File: src/rtl/vc_fifo.sv
`default_nettype none
// ============================================================================
// vc_fifo : per-virtual-channel input buffer feeding the VC mux, with
//           registered output, occupancy flags and a sticky error flag.
// Rev 1.0
// ============================================================================
module vc_fifo #(
  parameter int DATA_W    = 6,
  parameter int ADDR_W    = 2,
  parameter int AF_THRESH = 3,
  parameter int AE_THRESH = 1
) (
  input  logic              clk,
  input  logic              reset_L,
  input  logic              push,
  input  logic [DATA_W-1:0] data_in,
  input  logic              pop,
  output logic [DATA_W-1:0] data_out,
  output logic              valid_out,
  output logic [ADDR_W:0]   count,
  output logic              full,
  output logic              empty,
  output logic              almost_full,
  output logic              almost_empty,
  output logic              error
);

  localparam int DEPTH = 1 << ADDR_W;
  localparam logic [ADDR_W:0] C_DEPTH = (ADDR_W+1)'(DEPTH);
  localparam logic [ADDR_W:0] C_AF    = (ADDR_W+1)'(AF_THRESH);
  localparam logic [ADDR_W:0] C_AE    = (ADDR_W+1)'(AE_THRESH);

  logic [DATA_W-1:0] r_mem [DEPTH];
  logic [ADDR_W-1:0] r_wr_ptr;
  logic [ADDR_W-1:0] r_rd_ptr;
  logic [ADDR_W:0]   r_count;
  logic [DATA_W-1:0] r_data_out;
  logic              r_valid_out;
  logic              r_error;

  logic w_pop_acc;
  logic w_push_acc;
  logic w_overflow;
  logic w_underflow;

  // Flags decode only the registered count, never the request inputs.
  assign full         = (r_count == C_DEPTH);
  assign empty        = (r_count == '0);
  assign almost_full  = (r_count >= C_AF);
  assign almost_empty = (r_count <= C_AE);

  // A pop on a full FIFO frees a slot, so the push in the same cycle is kept.
  assign w_pop_acc   = pop & ~empty;
  assign w_push_acc  = push & (~full | w_pop_acc);
  assign w_overflow  = push & full & ~pop;
  assign w_underflow = pop & empty;

  // Storage has no reset; only accepted pushes write it.
  always_ff @(posedge clk) begin
    if (w_push_acc) begin
      r_mem[r_wr_ptr] <= data_in;
    end
  end

  always_ff @(posedge clk or negedge reset_L) begin
    if (!reset_L) begin
      r_wr_ptr    <= '0;
      r_rd_ptr    <= '0;
      r_count     <= '0;
      r_data_out  <= '0;
      r_valid_out <= 1'b0;
      r_error     <= 1'b0;
    end else begin
      if (w_push_acc) begin
        r_wr_ptr <= r_wr_ptr + ADDR_W'(1);
      end
      if (w_pop_acc) begin
        r_data_out <= r_mem[r_rd_ptr];
        r_rd_ptr   <= r_rd_ptr + ADDR_W'(1);
      end
      r_valid_out <= w_pop_acc;
      case ({w_push_acc, w_pop_acc})
        2'b10:   r_count <= r_count + (ADDR_W+1)'(1);
        2'b01:   r_count <= r_count - (ADDR_W+1)'(1);
        default: r_count <= r_count;
      endcase
      if (w_overflow || w_underflow) begin
        r_error <= 1'b1;
      end
    end
  end

  assign data_out  = r_data_out;
  assign valid_out = r_valid_out;
  assign count     = r_count;
  assign error     = r_error;

endmodule
`default_nettype wire

File: config.mk
export PLATFORM = ihp-sg13g2
export DESIGN_NAME = vc_fifo
export DESIGN_NICKNAME = d
export VERILOG_FILES = /design/src/rtl/vc_fifo.sv
export SDC_FILE = /design/constraint.sdc
export NUM_CORES = 1
export LEC_CHECK = 0
export BUFFER_PORTS_ARGS = -buffer_cell sg13g2_buf_4
export CORE_ASPECT_RATIO = 0.9
export CORE_MARGIN = 18
export CORE_UTILIZATION = 25
export CTS_CLUSTER_SIZE = 6
export DETAILED_ROUTE_END_ITERATION = 10
export PLACE_DENSITY = 0.5
export SYNTH_ARGS = -nofsm -noshare
export SYNTH_HDL_FRONTEND = slang
export SYNTH_SLANG_ARGS = --single-unit
File: constraint.sdc
create_clock -name clk -period 2 [get_ports clk]
set_input_delay 0.2 -clock clk [delete_from_list [all_inputs] [get_ports clk]]
set_output_delay 0.2 -clock clk [all_outputs]
set_load 0.01 [all_outputs]
# Yosys cells after proc, flatten, opt, wreduce, memory -nomap -nowiden
# Memory sizes are Yosys's and may differ from the RTL's. A register that Yosys moved wholly into a read port is not among the register bits.
# Cells that the tools add are included.
# totals
ff_bits,9
ramBits,24
inputBits,10
out_inout_bits,15
wordCells,31
mem_count,1
# op_classes
add_sub_neg,4
magnitude_cmp,2
n_eq_ne,3
muxes,3
bitwise,9
reduce_logical,4
# mem_list
memory,depth,word_bits,read_ports,rd_ports_with_merged_regs,write_ports,line,rtl
r_mem,4,6,1,1,1,33,logic [DATA_W-1:0] r_mem [DEPTH];
# ops
operator,count
3-bit one-hot mux with 2 select lines,1
1-bit bitwise AND,5
"2-bit by 1-bit adder with 2-bit output, second input constant",2
"3-bit by 1-bit adder with 3-bit output, second input constant",1
"3-bit equality test, second input constant",1
"3-bit by 2-bit >= comparator with 1-bit output, second input constant",1
"3-bit by 1-bit <= comparator with 1-bit output, second input constant",1
3-bit zero test,1
1-bit NOT,3
"3-bit by 1-bit subtractor with 3-bit output, second input constant",1
"2-bit by 1-bit equality test with 1-bit output, second input constant",1
"2-bit equality test, second input constant",1
1-bit two-way mux,2
2-bit nonzero test,1
1-bit zero test,1
1-bit logical OR,1
1-bit OR,1

# Depth between registers and ports, before layout
# Gate-level depths: netlist of run 1.
# depth
ltp_word,7
ltp_mapped,6
mapped_depth_nobuf,5

# Worst setup path after synthesis of run 1
# OpenSTA, ideal clock, no wires.
# synth_timing
kind,reg2reg
startpoint,"register r_count[0], in the netlist count[0]"
endpoint,memory r_mem[0][0]
setup_ns,0.122
t_arrival_ns,0.856
required_ns,1.878
path_slack_ns,1.023
stages_incl_launch_ff,6
n_path_buf,1
period_less_slack_ns,0.977
cell_sequence,dfrbpq_1 -> nor2_2 -> nand3b_1 -> nand4_1 -> buf_2 -> mux2_1
# synth_via
elab_chain_len,7
word_cells_on_any_way,9
cone_classes,1 x eq/ne; 2 x mux; 5 x bitwise; 1 x reduce/logical
# synth_lines
element,line,rtl
"start, declared",36,logic [ADDR_W:0] r_count;
"start signal, assigned",83,2'b10: r_count <= r_count + (ADDR_W+1)'(1);
"start signal, assigned",84,2'b01: r_count <= r_count - (ADDR_W+1)'(1);
"start signal, assigned",85,default: r_count <= r_count;
3-bit zero test,48,assign empty = (r_count == '0);
1-bit NOT,53,assign w_pop_acc = pop & ~empty;
1-bit bitwise AND,53,
1-bit OR (*),54,assign w_push_acc = push & (~full | w_pop_acc);
1-bit bitwise AND (*),54,
1-bit two-way mux (*),60,if (w_push_acc) begin
1-bit two-way mux (implied by the code) (*),61,r_mem[r_wr_ptr] <= data_in;
"end, declared",33,
# Every way passes the cells marked *; elsewhere a longest branch is shown, timed or not.

# Final worst setup path of run 1
# Ends and elaborated chain as after synthesis.

==> reports/metrics.csv, run 1 <==
metric,value,unit
gp_congestion,0.4571,
viasPerCell,5.629,
post_drt_wl_per_cell,27.95,µm
rsz0062_at_grt,no,
drcViolationCount,0,
synth_cell_types,25,
post_cts_resized,0,
fin_crit,1.277,ns
clockBufferDepth,2,
grt_pass1_vias,1159,
pwr_density_cell,769.0,nW/µm²
die_h,143.4,µm
die_w,155.3,µm
synth-xor-area-share,1.812,%
rows,28,
hold_path_depth,2,
grt_start_max_net_pins,9,
r2r-end,r_mem[0][0],
core,12600,µm²
r2r_slack,0.72,ns
status,"complete, no violations",
min-delay-start,data_in[0],
dp.cells,176,
clock.fmax,0.7831,GHz
antenna_found_initial,0,
min_period_over_period,63.85,%
end_kind,register,
cts_tree,done,
io_buffers,24,
path_cells,"nor2_2, nand3b_1, nand4_1, mux2_1",
vias,1047,
tapCellCount,0,
layout.cells.non_filler,186,
path_class,reg2reg,
cts_buffers,9,
start_util,25.43,%
grt-ovfl-total,0,
ys_warn_count,1,
max-cap-violations,0,
p_leak,567.6,nW
seq_area_frac_synth,59.63,%
slew_headroom,79.17,%
slew_viol_final,0,
insertedDiodeCount,0,
total_power,2.944,mW
worst_pin_slew,0.5223,ns
ff2ff_path_depth,4,
hold_path_end,r_mem[1][0],
synth.area.mux_share,24.69,%
drt-total-wl,5198,µm
critPathRequiredTime,2.11,ns
antenna_left,0,
cts_sinks,39,
hpwl,3748,µm
cts_setup_buffers,0,
yosysTopAreaCell,dfrbpq_1,
tns,0,ns
grt_pass1_wl,8035,µm
path_delay_family,simple AND/OR/NAND/NOR gates,
syn-cell-area,3204,µm²
avgSynthCellArea,24.65,µm²
ys_ff_latch,39,
critPathMaxFanout,8,
ir_drop,11210,µV
synth_comb_area_leader,multiplexers,
layout.nets,197,
setup_viol,0,
drtIter0Drc,72,
slowest_delay,0.48,ns
synth_top_area_share,59.63,%
ios,25,
htreeDepth,3,
worst_setup_path_start_kind,register,
dieArea,22280,µm²
hold_path_class,in2reg,
clock_skew,0.004553,ns
synthFlopType,dfrbpq_1,
clockRootBuffer,buf_4,
drv_fanout,0,
worstPathArrival,1.38,ns
worstReg2RegStart,count[0],
hold_viol_final,0,
synthSimpleGateAreaFrac,6.229,%
area_delta_synth_final,19.48,%
clk_latency,0.22,ns
yosys-top-cells-area,"dfrbpq_1 (60%), mux2_1 (18%), mux4_1 (7.1%), xnor2_1 (1.8%), a21oi_1 (1.7%)",
drive_gt1_share,18.82,%
synth_compound_area_share,3.736,%
cp_slowest_cell,nand4_1,
dr.pass1.iters,4,
ctsHoldBuffers,0,
grt_usage,3.567,%
clkTransAtPathRegs,0.04,ns
synthCells,130,
critPathBufInv,0,
-- layer usage --
layer | global-route usage (%) | wire, µm
Metal2 | 8.033 | 2716
Metal3 | 6.412 | 2467
Metal4 | 0 | 14
Metal5 | 0 | 0
-- cells by family after synthesis --
family	Yosys count
xor gates and xnor gates	4
DFF	39
buffers and inverters	15
and+or+nand+nor	22
muxes	37
other	1
AOI/OAI and AO/OA	12
-- power by group --
part	switching, mW	internal (mW)
clock	0.172	0.166
combinational	0.264	0.568
sequential	0.196	1.58
total	0.632	2.31
-- cell usage in the layout (no fill, tap or decap), drive strengths merged, types with 3 or more instances in the layout --
master	synthesis	layout
a21oi	6	6
buf	8	40
dfrbpq	39	39
inv	7	8
mux2	31	31
mux4	6	6
nand2	4	4
nand2b	4	4
nand4	3	3
nor2	6	6
o21ai	3	3
tiehi	1	24
xnor2	4	4
-- state kept, by name, indices dropped and copies added, names as in the netlist --
register	flops
count	3
valid_out	1
data_out	6
r_mem	24
r_wr_ptr	2
r_rd_ptr	2
error	1
-- area by class of cell --
type                            instances  area [µm²]
Tie cell                               24       174.2
Sequential cell                        39        1911
Clock inverter                          1       5.443
Clock buffer                            9       130.6
Multi-Input combinational cell         75        1168
Timing Repair Buffer                   31       399.2
Inverter                                7       39.92
Fill cell                             829        8771
-- cell usage after synthesis (2+ instances only) --
cell type and number:
nand4_1 3, mux2_1 31, xnor2_1 4, nand2b_1 4, mux4_1 6, dfrbpq_1 39
nor2_1 5, inv_1 6, buf_1 3, buf_2 3, a21oi_1 6, buf_4 2
o21ai_1 3, nand2_1 4
-- stage by stage --
stage | setup WS [ns] | util [%] | hold slack (ns) | instance area (µm²)
global placement | 0.7718 | 29.31 | 0.2749 | 3692
global route | 0.5681 | 30.39 | 0.1481 | 3828
finish | 0.7230 | 30.39 | 0.1785 | 3828
floorplan | 1.023 | - | 0.2792 | 3371
CTS | 0.7136 | 30.39 | 0.1653 | 3828
detailed placement | 0.7110 | 29.31 | 0.2767 | 3692
-- how the worst max path moves through the flow --
stage | start | end | cells past startpoint
finish | count[0] | r_mem[0][0] | 4
global route | count[0] | r_mem[0][2] | 4
CTS | count[0] | r_mem[0][0] | 4
detailed placement | count[0] | r_mem[0][5] | 4
global placement | pop | r_mem[0][2] | 4
floorplan | count[0] | r_mem[0][0] | 5
Note: power is estimated with default switching activity, not from simulation.
==> run 2: changes to the inputs <==
==> constraint.sdc (replaced) <==
create_clock -name clk -period 1.25 [get_ports clk]
set_input_delay 0.125 -clock clk [delete_from_list [all_inputs] [get_ports clk]]
set_output_delay 0.125 -clock clk [all_outputs]
set_load 0.01 [all_outputs]
==> reports/metrics.csv, run 2 (synthesized netlist as in run 1, its figures left out) <==
metric,value,unit
clock.fmax,0.8777,GHz
largest_register,r_mem,
combPwrFrac,29.9,%
gp_congestion,0.4555,
insertedDiodeCount,0,
grt_usage,3.481,%
dr_wl_metal4,8,µm
core,12600,µm²
drv_fanout,0,
clkTransAtPathRegs,0.04,ns
metal2_length,2756,µm
p_sw,1.014,mW
dieArea,22280,µm²
drcViolationCount,0,
p_seq_share,58.7,%
clockRootBuffer,buf_4,
rows,28,
worst_setup_path_start_kind,register,
clk_latency,0.23,ns
grt_start_max_net_pins,9,
viasPerCell,5.505,
grt_pass1_vias,1139,
setup_viol,0,
die_h,143.4,µm
metal3_wirelength,2401,µm
path_delay_family,simple AND/OR/NAND/NOR gates,
area_delta_synth_final,21.01,%
post_cts_resized,0,
critPathMaxFanout,8,
slew_viol_final,0,
vias,1046,
worst_pin_slew,0.2399,ns
max-cap-violations,0,
p_sw_share,21.41,%
antenna_found_initial,0,
slew_headroom,90.43,%
critPathRequiredTime,1.36,ns
start_util,25.43,%
drive_gt1_share,21.05,%
hpwl,3795,µm
rsz0062_at_grt,no,
p_int,3.722,mW
cp_slowest_cell,and4_1,
end_kind,register,
clockBufferDepth,2,
mostFrequentLayoutCells,"dfrbpq_1 (39), buf_4 (35), mux2_1 (31)",
path_cells,"nor2_2, nand3b_1, buf_4, and4_1, mux2_1",
ctsHoldBuffers,0,
slowest_delay,0.32,ns
cts_sinks,39,
final_core_util,30.77,%
path_class,reg2reg,
cts_tree,done,
cts_buffers,9,
grt-ovfl-total,0,
fin_crit,1.139,ns
fillerInstances,834,
worstPathArrival,1.25,ns
drtIter0Drc,52,
clkPwrFrac,11.4,%
fin_ws,0.1106,ns
post_drt_wl_per_cell,27.19,µm
hold_viol_final,0,
min_period_over_period,91.15,%
status,"complete, no violations",
die_w,155.3,µm
tns,0,ns
tapCellCount,0,
critPathBufInv,1,
largest_reg_flops,24,
antenna_left,0,
ios,25,
htreeDepth,3,
drt-total-wl,5166,µm
io_buffers,24,
grt_pass1_wl,7956,µm
dr.pass1.iters,4,
pwr_density_cell,1222,nW/µm²
mostFrequentLayoutCell,dfrbpq_1,
hold_path_class,in2reg,
ir_drop,14660,µV
cts_setup_buffers,0,
dp_slack,0.09644,ns
layout.nets,201,
p_leak,563.5,nW
clock_skew,0.005864,ns
## run 2: metal layers
metal,global-route usage [%],part of all wire [%]
Metal2,8.160,53
Metal4,0,0.15
Metal5,0,0
Metal3,6.017,46
## run 2: path summary, 6_finish.rpt
| check | startpoint | end | slack [ns] | cells past startpoint |
|---|---|---|---|---|
| worst min-delay path | data_in[4] | r_mem[1][4] | 0.1 | 2 |
| max in group asynchronous | reset_L | data_out[0] | 0.83 | 2 |
| min in group asynchronous | reset_L | data_out[4] | 0.12 | 1 |
| worst max-delay path | count[0] | r_mem[3][4] | 0.11 | 5 |
| worst min register to register | error | error | 0.29 | 2 |
| worst max register to register | count[0] | r_mem[3][4] | 0.11 | 5 |
## run 2: power by group through the flow
stage | Sequential [mW] | Combinational (mW) | Clock, mW
after floorplan | 2.74 | 1.00 | 0
after global placement | 2.82 | 1.43 | 0
after detailed placement | 2.81 | 1.43 | 0
after CTS | 2.80 | 1.45 | 0.561
after global routing | 2.84 | 1.54 | 0.614
final | 2.78 | 1.42 | 0.539
## run 2: per-stage QoR
stage / total power [mW] / instances / instance area, µm² / hold WS, ns
after floorplan: 3.737 / 153 / 3371 / 0.2220
after global placement: 4.250 / 179 / 3727 / 0.2799
after detailed placement: 4.247 / 179 / 3727 / 0.2771
after CTS: 4.803 / 189 / 3863 / 0.08722
after global routing: 5.001 / 190 / 3877 / 0.07480
final: 4.737 / 190 / 3877 / 0.09844
## run 2: area by class of cell
| class | count | area [µm²] | share of cell area (%) |
|---|---|---|---|
| clock inverter | 1 | 5.443 | 0.1404 |
| multi-input combinational | 75 | 1168 | 30.14 |
| timing repair buffer | 35 | 448.2 | 11.56 |
| sequential | 39 | 1911 | 49.27 |
| clock buffer | 9 | 130.6 | 3.369 |
| inverter | 7 | 39.92 | 1.029 |
| tie | 24 | 174.2 | 4.492 |
## run 2: worst register-to-register path, delay by kind of cell, from the launching register on
kind / cells / stage delay, ns
DFF: 1 / 0.27
and+or+nand+nor: 3 / 0.44
muxes: 1 / 0.21
buffers and inverters: 1 / 0.11
==> run 3: changes to the inputs <==
--- a/config.mk
+++ b/config.mk
@@ -8,10 +8,11 @@
 export BUFFER_PORTS_ARGS = -buffer_cell sg13g2_buf_4
 export CORE_ASPECT_RATIO = 0.9
 export CORE_MARGIN = 18
-export CORE_UTILIZATION = 25
+export CORE_UTILIZATION = 55
+export CTS_CLUSTER_DIAMETER = 150
 export CTS_CLUSTER_SIZE = 6
 export DETAILED_ROUTE_END_ITERATION = 10
-export PLACE_DENSITY = 0.5
+export PLACE_DENSITY = 0.88
 export SYNTH_ARGS = -nofsm -noshare
 export SYNTH_HDL_FRONTEND = slang
 export SYNTH_SLANG_ARGS = --single-unit
==> reports/metrics.csv, run 3 (synthesized netlist as in run 1, its figures left out) <==
metric,value,unit
cts_sinks,39,
start_util,58.75,%
mostFrequentLayoutCells,"dfrbpq_1 (39), buf_4 (35), mux2_1 (31)",
slew_viol_final,0,
dr_wl_metal4,243,µm
path_delay_family,buffers and inverters,
post_cts_resized,0,
total_power,4.782,mW
path_cells,"buf_1, buf_1, nand2_1, nand2b_1, buf_4",
cp_slowest_cell,dfrbpq_1,
rows,18,
end_kind,primary output,
fin_area,3872,µm²
dr.pass1.iters,4,
critPathBufInv,3,
clockRootBuffer,buf_4,
drive_gt1_share,19.47,%
area_delta_synth_final,20.84,%
drtIter0Drc,45,
critPathMaxFanout,7,
min-delay-start,data_in[0],
io_buffers,24,
ir_drop,8211,µV
post_drt_wl_per_cell,27.96,µm
critPathRequiredTime,1.12,ns
ios,25,
slew_headroom,80.91,%
drt-total-wl,5313,µm
grt_start_max_net_pins,9,
largest_register,r_mem,
htreeDepth,3,
hold_viol_final,0,
mostFrequentLayoutCell,dfrbpq_1,
setup_viol,0,
drv_fanout,0,
status,"complete, no violations",
dpl-instance-area,3707,µm²
fin_crit,1.166,ns
core,5454,µm²
r2r-end,data_out[2],
clockBufferDepth,2,
hpwl,4010,µm
grt_usage,6.289,%
antenna_found_initial,0,
clock_skew,0.003154,ns
cts_buffers,9,
dp.cells,178,
grt-ovfl-total,0,
hold_path_class,in2reg,
metal3_wirelength,2151,µm
clkTransAtPathRegs,0.04,ns
path_class,reg2out,
clock.fmax,0.8576,GHz
viasPerCell,6.037,
tns,0,ns
path_common_cell,buf_1,
dieArea,12620,µm²
final_core_util,70.99,%
die_h,108.4,µm
clk_latency,0.22,ns
cts_tree,done,
worstPathArrival,1.04,ns
layout.cells.non_filler,190,
metal2_length,2918,µm
antenna_left,0,
die_w,116.5,µm
worst_pin_slew,0.4787,ns
max-cap-violations,0,
ff2ff_path_depth,6,
rsz0062_at_grt,no,
worstReg2RegStart,count[0],
pwr_density_cell,1235,nW/µm²
gp_congestion,0.4737,
layout.nets,201,
tapCellCount,0,
hold_path_end,r_mem[2][0],
drcViolationCount,0,
grt_pass1_vias,1297,
grt_pass1_wl,8532,µm
slowest_delay,0.20,ns
worst_setup_path_start_kind,register,
p_leak,125.3,nW
hold_path_depth,2,
insertedDiodeCount,0,
r2r_slack,0.11,ns
largest_reg_flops,24,
min_period_over_period,93.28,%
vias,1147,
==> run 3: worst register-to-register path, delay by kind of cell (launching register included) <==
family	cells	stage delay, ns
flip-flops	1	0.19
multiplexers	1	0.18
buffers and inverters	3	0.42
AND/OR/NAND/NOR	2	0.23
==> run 3: worst max-delay path by stage <==
| stage | start | endpoint | slack [ns] | cells past startpoint |
|---|---|---|---|---|
| detailed placement | pop | r_mem[0][0] | -0.01 | 4 |
| global route | count[1] | almost_full | 0.001 | 5 |
| finish | count[1] | almost_full | 0.08 | 5 |
| global placement | pop | r_mem[0][5] | 0.01 | 4 |
| floorplan | count[0] | r_mem[0][0] | 0.27 | 5 |
| CTS | count[1] | almost_full | 0.08 | 5 |
==> run 3: where the power goes <==
group          switching, mW  internal (mW)
logic                  0.505          0.933
clock network          0.263          0.266
registers              0.292           2.52
==> run 3: final cells by class <==
class | count | area, µm²
clock buffer | 9 | 130.6
inverter | 7 | 39.92
tie | 24 | 174.2
clock inverter | 1 | 5.443
timing repair buffer | 35 | 442.7
fill | 235 | 1582
sequential | 39 | 1911
multi-input combinational | 75 | 1168
==> run 3: timing repair <==
item / CTS / global route
hold buffers: 0 / 0
setup endpoints to repair: 6 / 2
pin swaps: 1 / 1
setup buffers: 1 / 1
==> run 3: through the flow <==
step / hold slack (ns) / setup WS [ns]
after detailed placement: 0.2860 / -0.01498
after global placement: 0.2731 / 0.01198
final: 0.1037 / 0.08399
after global routing: 0.08400 / 0.001037
after CTS: 0.09550 / 0.08234
after floorplan: 0.2220 / 0.2725
==> run 3: layer usage <==
layer	vias up	share of wire (%)	GRT usage, %
Metal1	594	-	-
Metal2	508	55	16.54
Metal3	45	40	9.213
Metal4	0	4.6	0.3693
Metal5	-	0	0
